--- config.mk ---
export PLATFORM = ihp-sg13g2
export DESIGN_NAME = mult_seq_ctrl
export DESIGN_NICKNAME = d
export VERILOG_FILES = /design/src/rtl/mult_seq_pkg.sv /design/src/rtl/mult_final_add.sv /design/src/rtl/mult_seq_ctrl.sv
export SDC_FILE = /design/constraint.sdc
export NUM_CORES = 1
export LEC_CHECK = 0
export ABC_AREA = 1
export BUFFER_PORTS_ARGS = -buffer_cell sg13g2_buf_2
export CORE_MARGIN = 30
export CORE_UTILIZATION = 50
export CTS_CLUSTER_SIZE = 5
export DETAILED_ROUTE_END_ITERATION = 10
export PLACE_DENSITY = 0.72
export SYNTH_ARGS = -nofsm -noshare
export SYNTH_HDL_FRONTEND = slang
export SYNTH_SLANG_ARGS = --single-unit
--- constraint.sdc ---
create_clock -name clk -period 2.8 [get_ports clk]
set_input_delay 0.42 -clock clk [delete_from_list [all_inputs] [get_ports clk]]
set_output_delay 0.42 -clock clk [all_outputs]
set_load 0.03 [all_outputs]
--- src/rtl/mult_seq_pkg.sv ---
// Shared constants and types for the multi-cycle multiplier sequencer.
package mult_seq_pkg;

  localparam int unsigned OPW   = 32;
  localparam int unsigned EXTW  = 33;
  localparam int unsigned PRODW = 66;

  typedef enum logic [1:0] {
    OpMul    = 2'b00,
    OpMulh   = 2'b01,
    OpMulhsu = 2'b10,
    OpMulhu  = 2'b11
  } op_e;

  typedef enum logic [1:0] {
    StIdle,
    StTree,
    StAdd,
    StDone
  } state_e;

endpackage

--- src/rtl/mult_final_add.sv ---
// Carry-propagate add of the registered compressor rows and product-half select.
module mult_final_add
  import mult_seq_pkg::*;
(
  input  logic [PRODW-1:0] sum_i,
  input  logic [PRODW-1:0] carry_i,
  input  op_e              op_i,
  output logic [2*OPW-1:0] prod_o,
  output logic [OPW-1:0]   half_o
);

  logic [PRODW-1:0] p;
  logic             unused_p_hi;

  assign p           = sum_i + carry_i;
  // Bits above 63 are sign-extension residue of the 33x33 tree.
  assign unused_p_hi = ^p[PRODW-1:2*OPW];
  assign prod_o      = p[2*OPW-1:0];
  assign half_o      = (op_i == OpMul) ? p[OPW-1:0] : p[2*OPW-1:OPW];

endmodule

--- src/rtl/mult_seq_ctrl.sv ---
// Sequencer for the 33x33 compressor-tree multiplier with a one-entry product cache.
module mult_seq_ctrl
  import mult_seq_pkg::*;
(
  input  logic             clk,
  input  logic             rst_n,
  input  logic             flush_i,
  input  logic             req_valid_i,
  output logic             req_ready_o,
  input  logic [1:0]       op_i,
  input  logic [OPW-1:0]   a_i,
  input  logic [OPW-1:0]   b_i,
  output logic             resp_valid_o,
  input  logic             resp_ready_i,
  output logic [OPW-1:0]   result_o,
  output logic             busy_o,
  output logic [EXTW-1:0]  tree_a_o,
  output logic [EXTW-1:0]  tree_b_o,
  input  logic [PRODW-1:0] tree_sum_i,
  input  logic [PRODW-1:0] tree_carry_i
);

  state_e           state_q, state_d;
  op_e              op_q, cop_q, op_in;
  logic [EXTW-1:0]  ta_q, tb_q;
  logic [PRODW-1:0] sum_q, carry_q;
  logic [OPW-1:0]   result_q, ca_q, cb_q;
  logic [2*OPW-1:0] cprod_q, prod;
  logic             cvalid_q;
  logic [OPW-1:0]   add_half, hit_half;
  logic             accept, hit, a_sgn, b_sgn;
  logic             load_tree, load_rows, load_add, load_hit;

  assign op_in       = op_e'(op_i);
  assign req_ready_o = (state_q == StIdle) && !flush_i;
  assign accept      = req_valid_i && req_ready_o;
  assign a_sgn       = (op_in == OpMulh) || (op_in == OpMulhsu);
  assign b_sgn       = (op_in == OpMulh);
  // Low half is signedness-independent, so MUL may reuse any cached op's product.
  assign hit         = cvalid_q && (a_i == ca_q) && (b_i == cb_q) &&
                       ((op_in == OpMul) || (op_in == cop_q));
  assign hit_half    = (op_in == OpMul) ? cprod_q[OPW-1:0] : cprod_q[2*OPW-1:OPW];

  mult_final_add u_final_add (
    .sum_i   (sum_q),
    .carry_i (carry_q),
    .op_i    (op_q),
    .prod_o  (prod),
    .half_o  (add_half)
  );

  always_comb begin
    state_d   = state_q;
    load_tree = 1'b0;
    load_rows = 1'b0;
    load_add  = 1'b0;
    load_hit  = 1'b0;
    case (state_q)
      StIdle: begin
        if (accept) begin
          if (hit) begin
            state_d  = StDone;
            load_hit = 1'b1;
          end else begin
            state_d   = StTree;
            load_tree = 1'b1;
          end
        end
      end
      StTree: begin
        state_d   = StAdd;
        load_rows = 1'b1;
      end
      StAdd: begin
        state_d  = StDone;
        load_add = 1'b1;
      end
      StDone: begin
        if (resp_ready_i) state_d = StIdle;
      end
      default: state_d = StIdle;
    endcase
    if (flush_i) begin
      state_d   = StIdle;
      load_rows = 1'b0;
      load_add  = 1'b0;
    end
  end

  always_ff @(posedge clk or negedge rst_n) begin
    if (!rst_n) begin
      state_q  <= StIdle;
      op_q     <= OpMul;
      ta_q     <= '0;
      tb_q     <= '0;
      sum_q    <= '0;
      carry_q  <= '0;
      result_q <= '0;
      ca_q     <= '0;
      cb_q     <= '0;
      cop_q    <= OpMul;
      cprod_q  <= '0;
      cvalid_q <= 1'b0;
    end else begin
      state_q <= state_d;
      if (accept) op_q <= op_in;
      // Tree operands only move on a miss to avoid toggling the tree.
      if (load_tree) begin
        ta_q <= {a_sgn & a_i[OPW-1], a_i};
        tb_q <= {b_sgn & b_i[OPW-1], b_i};
      end
      if (load_rows) begin
        sum_q   <= tree_sum_i;
        carry_q <= tree_carry_i;
      end
      if (load_hit) begin
        result_q <= hit_half;
      end else if (load_add) begin
        result_q <= add_half;
      end
      if (load_add) begin
        ca_q     <= ta_q[OPW-1:0];
        cb_q     <= tb_q[OPW-1:0];
        cop_q    <= op_q;
        cprod_q  <= prod;
        cvalid_q <= 1'b1;
      end
    end
  end

  assign resp_valid_o = (state_q == StDone);
  assign busy_o       = (state_q != StIdle);
  assign result_o     = result_q;
  assign tree_a_o     = ta_q;
  assign tree_b_o     = tb_q;

endmodule

## Word-level counts from Yosys, hierarchy flattened

Cells that the tools add are included.

- Register bits: 361
- Input bits: 203
- Output and inout bits: 101
- Word-level logic and storage cells: 58

- Add/subtract/negate cells: 1
- Eq/ne operators: 10
- Multiplexer cells: 19
- Bitwise gates (word level): 2
- Reduce and logical (&&, ||, !) cells: 14

Operators with widths:

| cell | count |
|---|---|
| 32-bit two-way mux | 4 |
| 64-bit adder | 1 |
| 32-bit == test | 2 |
| 1-bit two-way mux | 10 |
| 2-bit two-way mux | 4 |
| 2-bit one-hot mux with 4 select lines | 1 |
| 2-bit == test (second input constant) | 3 |
| 2-bit zero test | 3 |
| 1-bit logical AND | 5 |
| 2-bit by 1-bit == test with 1-bit output (second input constant) | 2 |
| 2-bit nonzero test | 2 |
| 3-bit by 2-bit != test with 1-bit output (second input constant) | 1 |
| 3-bit != test (second input constant) | 1 |
| 1-bit AND | 2 |
| 2-bit == test | 1 |
| 1-bit logical OR | 2 |
| 2-bit AND reduction | 1 |
| 1-bit zero test | 1 |

## Longest topological paths before layout

Gate-level depths: netlist of the first run.

- Depth after elaboration: 8
- Gate-level depth with buffers: 44
- Depth with buffers taken out: 44

## Cells and area by module

Synthesis of the first run repeated with hierarchy kept, for this count alone.

- Cell total of the unflattened synthesis: 2155
- Area total of the unflattened synthesis: 36300.7 um2

By module, submodules not included:

| module | instances | cells each | area each (um2) | seq. area each (um2) |
|---|---|---|---|---|
| mult_seq_ctrl | 1 | 1422 | 29935.7 | 17880.9 |
| mult_final_add | 1 | 733 | 6364.9 | 0.0 |

## Worst setup path after synthesis of the first run

OpenSTA, ideal clock, no wires.

- Kind: flip-flop to flip-flop
- Start point: reg carry_q[0]
- End point: reg result_q[21] (netlist: result_o[21])
- Library setup time: 0.126 ns
- Data arrival time: 2.335 ns
- Required time: 2.674 ns
- Path slack: 0.339 ns
- Cell stages (with the launch flop): 41
- Buffers on the path: 0
- Path through: dfrbpq_1 > nand2_2 > o21ai_1 > nand2_2 > nand2_2 > nand2_2 > nand2_2 > nand3_1 > nand2_2 > nand2_2 > nand2_2 > nand3_1 > nand2_2 > nand2_2 > nand2_2 > nand2_2 > nand2_2 > nand2_2 > [... 5 more ...] > nand2_2 > nand2_2 > nand2_2 > nand2_2 > nand2_2 > nand2_2 > nand2_2 > nand2_2 > nand2_2 > nand2_2 > nand3_1 > nand2_2 > nand2_2 > nand2_2 > xnor2_1 > nand2_1 > a21oi_2 > a21oi_1

- Longest elaborated chain between the ends: 4

Ends and longest elaborated chain:

| element | line | RTL |
|---|---|---|
| start: declaration | mult_seq_ctrl.sv:26 | `logic [PRODW-1:0] sum_q, carry_q;` |
| start signal: assignment | mult_seq_ctrl.sv:114 | `carry_q <= tree_carry_i;` |
| 64-bit adder | mult_final_add.sv:15 | `assign p = sum_i + carry_i;` |
| 32-bit two-way mux | mult_final_add.sv:19 | `assign half_o = (op_i == OpMul) ? p[OPW-1:0] : p[2*OPW-1:OPW];` |
| 32-bit two-way mux | mult_seq_ctrl.sv:118 | `end else if (load_add) begin` |
| 32-bit two-way mux | mult_seq_ctrl.sv:116 | `if (load_hit) begin` |
| end signal: assignment | mult_seq_ctrl.sv:117 | `result_q <= hit_half;` |
| end signal: assignment | mult_seq_ctrl.sv:119 | `result_q <= add_half;` |
| end: declaration | mult_seq_ctrl.sv:27 | `logic [OPW-1:0] result_q, ca_q, cb_q;` |

No other way between the ends. The select of a mux whose other input is x is not followed.
A chain may end at the register's enable or synchronous reset.

## Worst setup path after layout of the first run

- Start point: reg sum_q[0]
- End point: reg result_q[29] (netlist: result_o[29])

- Longest elaborated chain between the ends: 4

Ends and longest elaborated chain:

| element | line | RTL |
|---|---|---|
| start: declaration | mult_seq_ctrl.sv:26 |  |
| start signal: assignment | mult_seq_ctrl.sv:113 | `sum_q <= tree_sum_i;` |
| 64-bit adder | mult_final_add.sv:15 |  |
| 32-bit two-way mux | mult_final_add.sv:19 |  |
| 32-bit two-way mux | mult_seq_ctrl.sv:118 |  |
| 32-bit two-way mux | mult_seq_ctrl.sv:116 |  |

No other way between the ends. The select of a mux whose other input is x is not followed.

==> reports/results.tsv, run 1 <==
metric	value	unit
min_to	carry_q[29]	
grt_pass1_vias	16300	
rr_startpoint	sum_q[0]	
finalCritPeriodShare	97.7	%
finalInstanceArea	0.0426	mm^2
ios	304	
antenna_cells	0	
clkPwrFrac	28.5	%
syn-num-nets	2308	
finalSetupViolCount	0	
std_cell_rows	69	
r2r_slack	70	ps
num_vias	16000	
end_kind	flip-flop	
drt-metal2-wl	41.6	mm
critPathArrivalTime	3020	ps
cp_slowest_cell	dfrbpq_2	
chipHeight	322	um
die-area	0.104	mm^2
instances_no_fill	2667	
syn_inst	2105	
synth_commonest_cells	361 x dfrbpq_1, 275 x nor2_1, 242 x a21oi_1, 236 x nand2_1, 219 x inv_1	
holdWs	198	ps
grtUsagemetal2	23.6	%
p_int	17400	uW
layout_min_cycle_time	2730	ps
p_seq_share	42.7	%
max-vdd-ir-drop	0.0183	V
htree_levels	4	
hpwl	63.8	mm
status	complete, but fails checks	
hp-class	input pin to flip-flop	
fin_tns_setup	0	ps
dr_wl_metal4	2.18	mm
violations	fanout limit	
pwr-share-comb	28.8	%
cp-start-kind	flip-flop	
cts-buffers-inserted	90	
critPathMaxStageDelay	190	ps
swShare	28.5	%
seq_area_frac_synth	51.6	%
fmax	0.366	GHz
numPortBuffers	299	
rsz0062_at_grt	yes	
wl_metal3	35.2	mm
ys.flop_type	dfrbpq_1	
grt-ovfl-total	0	
via_per_inst	6.02	
p_per_area	573	mW/mm^2
gr-usage-metal3	15.7	%
synth_top_area_share	51.6	%
path_max_fanout	3	
gp_congestion	0.568	
worst_ep_required_time	3080	ps
drc	0	
grt_pass1_wl	116	mm
p_leak	1.92	uW
tightest_slew	419	ps
layout_setup_ws	65.1	ps
synth_area	0.0343	mm^2
clk_latency	410	ps
hold_depth	3	
synthTopCellsByArea	dfrbpq_1 52%, mux2_1 9.0%, a21oi_1 6.4%	
die_x	322	um
drive_above_1_share	21.6	%
synth_seq_cells	361	
max-cap-violations	0	
tapCellCount	0	
grt_usage	9.65	%
hold_viol	0	
synth_area_per_cell	16.3	um^2
preCtsSetupSlack	6.40	ps
max-slew-margin-rel	83.3	%
path_clk_slew	20	ps
cts_tree	built	
placed_cells	2532	
hp-start	tree_carry_i[29]	
syn_to_final_growth	24.3	%
fin_worst_skew	10.0	ps
drv_fanout	1	
reg2reg_to	result_o[29]	
fp.coreArea	0.0681	mm^2
place_area	0.0378	mm^2
yosysMostFrequentCell	dfrbpq_1	
yosys_warnings	1	
worst_path_most_repeated_cell	nand2_2	
dr.first_iter.drc_count	794	
synth.distinct_cells	32	
grt_max_degree	17	
first_pass_iters	4	
start_util	50.3	%
clockBufferDepth	3	
reg2regPathDepth	41	
root_buffer	buf_8	
synth_top_cell_by_area	dfrbpq_1	
routed_wl	79.1	mm
wl_per_cell	29.6	um
critPathKind	flip-flop to flip-flop	
cts.sinks	361	
ant_nets	0	
antenna_found_initial	0	
netSwitchingPower	6960	uW
slew_violations	0	
nets	2863	
grt_use_metal4	0.131	%
busiest_layer	Metal2	
-- power groups by stage --
stage                     registers (uW)  clock network (uW)  logic, uW
final                              10400                6950       7010
after global routing               10600                7200       7680
after CTS                          10400                6970       6780
after detailed placement           10400                   0       6700
after global placement             10400                   0       6560
after floorplan                    10600                   0       4300
-- kinds of logic after synthesis --
family / synth area share, %
DFF: 51.6
and+or+nand+nor: 18.9
buffers and inverters: 6.00
muxes: 9.12
AOI/OAI and AO/OA: 11.3
xor gates and xnor gates: 3.09
-- how the worst max path moves through the flow --
stage / slack, ps / start / to
detailed placement: 6 / carry_q[2] / result_o[28]
global placement: 90 / carry_q[2] / result_o[29]
floorplan: 340 / carry_q[0] / result_o[21]
CTS: 3 / carry_q[0] / result_o[28]
finish: 70 / sum_q[0] / result_o[29]
global route: -160 / sum_q[0] / result_o[29]
-- through the flow --
step	total power, uW	util, %
3_3_place_gp	17000	55.5
5_1_grt	25400	62.5
4_1_cts	24200	62.0
3_5_place_dp	17200	55.5
2_1_floorplan	14900	-
6_report	24400	62.5
-- layer usage --
layer	share of wire, %	up-vias
Metal5	0.034	-
Metal4	2.8	3
Metal3	45	322
Metal2	53	7416
Metal1	-	8304
-- flip-flops by register name, summed over array words and instances, names as in the netlist --
register	flops
ca_q	32
carry_q	64
cb_q	32
cop_q	2
cprod_q	64
cvalid_q	1
op_q	2
result_o	32
state_q	2
sum_q	64
tree_a_o	33
tree_b_o	33
-- cell type report --
class | count | area, um^2
Timing Repair Buffer | 547 | 4610
Clock buffer | 98 | 4400
Sequential cell | 361 | 17700
Inverter | 227 | 1260
Fill cell | 3410 | 25500
Clock inverter | 1 | 5.44
Multi-Input combinational cell | 1433 | 14600
-- timing repair --
action                                  CTS  global route
resized for setup                         1            30
setup buffers                             0            37
gates cloned                              0             0
hold endpoints to repair                  0             0
hold buffers                              0             0
pin swaps                                 1            20
endpoints found under the setup margin    4            36
-- worst max-delay path, delay by kind of cell (launching register included) --
| kind | cells | cell delay (ps) |
|---|---|---|
| AOI/OAI and AO/OA | 2 | 210 |
| DFF | 1 | 190 |
| and+or+nand+nor | 39 | 2230 |
-- layout by cell type (no fill, tap or decap), types with 96 or more instances in the layout --
cell type,count
dfrbpq_1,355
buf_2,317
nor2_1,275
a21oi_1,232
buf_1,226
nand2_1,223
inv_1,220
mux2_1,170
o21ai_1,105
nand2_2,101
buf_16,96
Power figures use the tool's default switching activity.
==> inputs of run 2 (changes only) <==
- CTS_BUF_LIST: unset -> sg13g2_buf_4 sg13g2_buf_8
==> reports/results.tsv, run 2 (synthesis results as in run 1) <==
metric	value	unit	change
critPathMaxStageDelay	190	ps	about the same
gp_congestion	0.568		unchanged
hp-class	input pin to flip-flop		unchanged
routed_wl	77.7	mm	was 79.1 mm
status	complete, but fails checks		unchanged
ant_nets	0		unchanged
p_per_area	529	mW/mm^2	was 573 mW/mm^2
numPortBuffers	299		unchanged
cp_top_family	simple AND/OR/NAND/NOR gates		unchanged
path_max_fanout	3		unchanged
r2r_slack	110	ps	was 70 ps
wl_metal3	35.1	mm	was 35.2 mm
clockBufferDepth	3		unchanged
die_x	322	um	unchanged
die-area	0.104	mm^2	unchanged
grt-ovfl-total	0		unchanged
root_buffer	buf_8		unchanged
start_util	50.3	%	unchanged
power.total	21400	uW	was 24,400 uW
regArea	0.0177	mm^2	unchanged
highest_layer	Metal4		was Metal5
grt_max_degree	17		unchanged
cp_slowest_cell	dfrbpq_2		unchanged
multi_input_comb_area	0.0146	mm^2	about the same
fp.coreArea	0.0681	mm^2	unchanged
finalCritPeriodShare	96.0	%	was 97.7%
slew_violations	0		unchanged
layout_common_cells	355 x dfrbpq_1, 316 x buf_2, 275 x nor2_1		was 355 x dfrbpq_1, 317 x buf_2, 275 x nor2_1
end_kind	flip-flop		unchanged
max-cap-violations	0		unchanged
tightest_slew	433	ps	was 419 ps
worst_path_most_repeated_cell	nand2_2		unchanged
fin_util	59.4	%	was 62.5%
grt_usage	9.47	%	was 9.65%
dr_wl_metal4	2.17	mm	was 2.18 mm
holdWs	260	ps	was 198 ps
cp_num_buf_inv	0		unchanged
htree_levels	4		unchanged
max-vdd-ir-drop	0.0325	V	was 0.0183 V
hold_viol	0		unchanged
cts.sinks	361		unchanged
critPathArrivalTime	2910	ps	was 3020 ps
worst_ep_required_time	3020	ps	was 3080 ps
grt_pass1_wl	114	mm	was 116 mm
layout_min_cycle_time	2690	ps	was 2730 ps
drt-metal2-wl	40.4	mm	was 41.6 mm
antenna_cells	0		unchanged
rsz0062_at_grt	yes		unchanged
reg2reg_to	result_o[28]		was result_o[29]
std_cell_rows	69		unchanged
cts-buffers-inserted	90		unchanged
cts_tree	built		unchanged
via_per_inst	5.97		was 6.02
p_leak	1.98	uW	was 1.92 uW
violations	fanout limit		unchanged
grt_pass1_vias	16200		was 16,300
drive_above_1_share	21.5	%	was 21.6%
clk_latency	340	ps	was 410 ps
fill_cells	3619		was 3,410
nets	2859		was 2,863
finalSetupViolCount	0		unchanged
drc	0		unchanged
chipHeight	322	um	unchanged
min_to	carry_q[29]		unchanged
hpwl	63.8	mm	unchanged
dr.first_iter.drc_count	781		was 794
max-slew-margin-rel	82.7	%	was 83.3%
first_pass_iters	4		unchanged
tapCellCount	0		unchanged
num_vias	15900		was 16,000
top_regs	carry_q x64, cprod_q x64, sum_q x64		unchanged
fin_worst_skew	9.11	ps	was 10.0 ps
syn_to_final_growth	18.1	%	was 24.3%
hp-start	tree_carry_i[29]		unchanged
antenna_found_initial	0		unchanged
hold_depth	3		unchanged
reg2regPathDepth	41		unchanged
ios	304		unchanged
fmax	0.372	GHz	was 0.366 GHz
critPathKind	flip-flop to flip-flop		unchanged
wl_per_cell	29.2	um	was 29.6 um
path_clk_slew	30	ps	was 20 ps
cp-start-kind	flip-flop		unchanged
rr_startpoint	sum_q[0]		unchanged
drv_fanout	1		unchanged
final_common_cell	dfrbpq_1		unchanged
run 2: changes by cell type in the layout (fill, tap and decap cells not counted), sizes merged:
cell	previous run	this run
buf	645	641
run 2: worst min-delay path: stages:
cell     delay [ps]
buf_2            50
nor2_1           30
a21oi_1          30
run 2: per-stage QoR:
step	instances	setup slack, ps	cell area [um^2]	setup TNS (ps)
2_1_floorplan	2105	339	34300	0
3_3_place_gp	2532	88.5	37800	0
3_5_place_dp	2532	6.40	37800	0
4_1_cts	2631	6.27	40100	0
5_1_grt	2663	-160	40400	-2620
6_report	2663	113	40400	0
run 2: metal layers:
layer   vias up  GRT usage, %
Metal4        0         0.226
Metal5        -             0
Metal1     8291             -
Metal3      277          15.7
Metal2     7329          22.7
run 2: final cells by class:
cell class | instances | area share, %
flip-flops and latches | 361 | 43.8
multi-input cells | 1433 | 36.1
repair buffers | 543 | 11.3
clock buffers | 98 | 5.72
inverters | 227 | 3.12
clock inverters | 1 | 0.0135
run 2: power breakdown:
part / internal (uW) / switching [uW]
sequential: 9570 / 830
clock: 2560 / 1520
combinational: 2820 / 4110
run 2: what timing repair did:
action | 4_1_cts | 5_1_grt
setup buffers | 0 | 35
hold buffers | 0 | 0
setup endpoints to repair | 0 | 38
resized for setup | 0 | 26
run 2: how the worst max path moves through the flow:
stage / cells after the start / slack, ps / end / startpoint
6_report: 41 / 110 / result_o[28] / sum_q[0]
5_1_grt: 42 / -160 / result_o[31] / sum_q[0]
4_1_cts: 43 / 6 / result_o[28] / carry_q[2]
3_5_place_dp: 43 / 6 / result_o[28] / carry_q[2]
3_3_place_gp: 43 / 90 / result_o[29] / carry_q[2]
2_1_floorplan: 40 / 340 / result_o[21] / carry_q[0]
==> inputs of run 3 (changes only) <==
- CORE_MARGIN: 30 -> 25
==> reports/results.tsv, run 3 (synthesis results as in run 1) <==
metric	value	unit	change
start_util	51.0	%	was 50.3%
fp.coreArea	0.0671	mm^2	was 0.0681 mm^2
grt_use_metal4	0.144	%	was 0.226%
gp_congestion	0.553		was 0.568
clockBufferDepth	3		unchanged
ant_nets	0		unchanged
drc	0		unchanged
gr-usage-metal3	16.7	%	was 15.7%
dr.first_iter.drc_count	877		was 781
layout_common_cells	353 x dfrbpq_1, 313 x buf_2, 275 x nor2_1		was 355 x dfrbpq_1, 316 x buf_2, 275 x nor2_1
rr_startpoint	sum_q[0]		unchanged
worst_ep_required_time	3020	ps	about the same
grt-ovfl-total	0		unchanged
via_per_inst	6.01		was 5.97
finalSetupViolCount	0		unchanged
die-area	0.0972	mm^2	was 0.104 mm^2
wl_metal3	34.7	mm	was 35.1 mm
cp_slowest_cell	dfrbpq_2		unchanged
top_regs	carry_q x64, cprod_q x64, sum_q x64		unchanged
cts_tree	built		unchanged
tightest_slew	442	ps	was 433 ps
drv_fanout	1		unchanged
max-cap-violations	0		unchanged
cts-buffers-inserted	90		unchanged
finalCritPeriodShare	96.9	%	was 96.0%
antenna_found_initial	0		unchanged
status	complete, but fails checks		unchanged
htree_levels	4		unchanged
max-slew-margin-rel	82.4	%	was 82.7%
hold_viol	0		unchanged
num_vias	16000		was 15,900
violations	fanout limit		unchanged
syn_to_final_growth	17.8	%	was 18.1%
hp-start	tree_sum_i[21]		was tree_carry_i[29]
end_kind	flip-flop		unchanged
tapCellCount	0		unchanged
std_cell_rows	68		was 69
preCtsSetupSlack	-6.31	ps	was 6.40 ps
p_leak	1.93	uW	was 1.98 uW
p_per_area	529	mW/mm^2	about the same
rsz0062_at_grt	yes		unchanged
die_x	312	um	was 322 um
root_buffer	buf_8		unchanged
antenna_cells	0		unchanged
drt-metal2-wl	39.0	mm	was 40.4 mm
hp-class	input pin to flip-flop		unchanged
path_max_fanout	3		unchanged
nets	2851		was 2,859
busiest_layer	Metal2		unchanged
cp-start-kind	flip-flop		unchanged
path_clk_slew	30	ps	about the same
slew_violations	0		unchanged
grt_pass1_wl	114	mm	about the same
grtUsagemetal2	23.8	%	was 22.7%
numPortBuffers	299		unchanged
worst_path_most_repeated_cell	nand2_2		unchanged
dr_wl_metal4	2.18	mm	was 2.17 mm
first_pass_iters	5		was 4
multi_input_comb_area	0.0145	mm^2	was 0.0146 mm^2
grt_max_degree	17		unchanged
chipHeight	312	um	was 322 um
fmax	0.369	GHz	was 0.372 GHz
critPathArrivalTime	2930	ps	was 2910 ps
critPathKind	flip-flop to flip-flop		unchanged
final_common_cell	dfrbpq_1		unchanged
critPathMaxStageDelay	190	ps	about the same
power.total	21400	uW	about the same
drive_above_1_share	21.2	%	was 21.5%
fin_worst_skew	11.9	ps	was 9.11 ps
ios	304		unchanged
routed_wl	75.9	mm	was 77.7 mm
cts.sinks	361		unchanged
wl_per_cell	28.6	um	was 29.2 um
hpwl	61.8	mm	was 63.8 mm
holdWs	267	ps	was 260 ps
max-vdd-ir-drop	0.0166	V	was 0.0325 V
layout_setup_ws	86.7	ps	was 113 ps
crit_path_start	sum_q[0]		unchanged
clk_latency	340	ps	about the same
grt_pass1_vias	16500		was 16,200
fill_cells	3548		was 3,619
regArea	0.0177	mm^2	about the same
layout_min_cycle_time	2710	ps	was 2690 ps
grt_usage	10.0	%	was 9.47%
-- run 3: changes by cell type in the layout (fill, tap and decap cells not counted), sizes merged --
cell,change
buf,-8
-- run 3: layout make-up --
| cell class | instances | area share (%) |
|---|---|---|
| Sequential cell | 361 | 43.9 |
| Inverter | 227 | 3.13 |
| Clock buffer | 98 | 5.73 |
| Clock inverter | 1 | 0.0135 |
| Timing Repair Buffer | 535 | 11.2 |
| Multi-Input combinational cell | 1433 | 36.1 |
-- run 3: repair_timing --
item / 4_1_cts / 5_1_grt
setup buffers: 3 / 36
pin swaps: 5 / 14
gates resized for setup: 3 / 14
hold buffers: 0 / 0
endpoints found under the setup margin: 3 / 36
-- run 3: stage by stage --
stage               cell area, um^2  instances  utilization [%]  setup TNS [ps]
finish                        40300       2655             60.1               0
global route                  40300       2655             60.1           -1070
CTS                           40000       2619             59.6               0
detailed placement            37700       2517             56.2           -6.31
global placement              37700       2517             56.2               0
floorplan                     34300       2105                -               0
-- run 3: power by group --
group	switching, uW	internal (uW)	total (uW)
logic	4120	2770	6880
clock network	1510	2560	4070
registers	830	9570	10400
total	6460	14900	21400
-- run 3: critical path: cells and delay by family (launching register included) --
family	cells	cell delay, ps
AOI/OAI and AO/OA	3	280
DFF	1	190
and+or+nand+nor	36	1990
xor gates and xnor gates	1	120
-- run 3: routing by layer --
metal | share of wire, % | up-vias
Metal3 | 46 | 294
Metal5 | 0 | -
Metal1 | - | 8288
Metal4 | 2.9 | 0
Metal2 | 51 | 7382
-- run 3: final timing paths --
kind | cells past startpoint | slack (ps) | endpoint
max in group asynchronous | 5 | 1570 | cb_q[29]
min in group asynchronous | 2 | 480 | sum_q[7]
max | 40 | 90 | result_o[21]
max reg2reg | 40 | 90 | result_o[21]
min reg2reg | 2 | 290 | cvalid_q
min | 3 | 270 | sum_q[21]
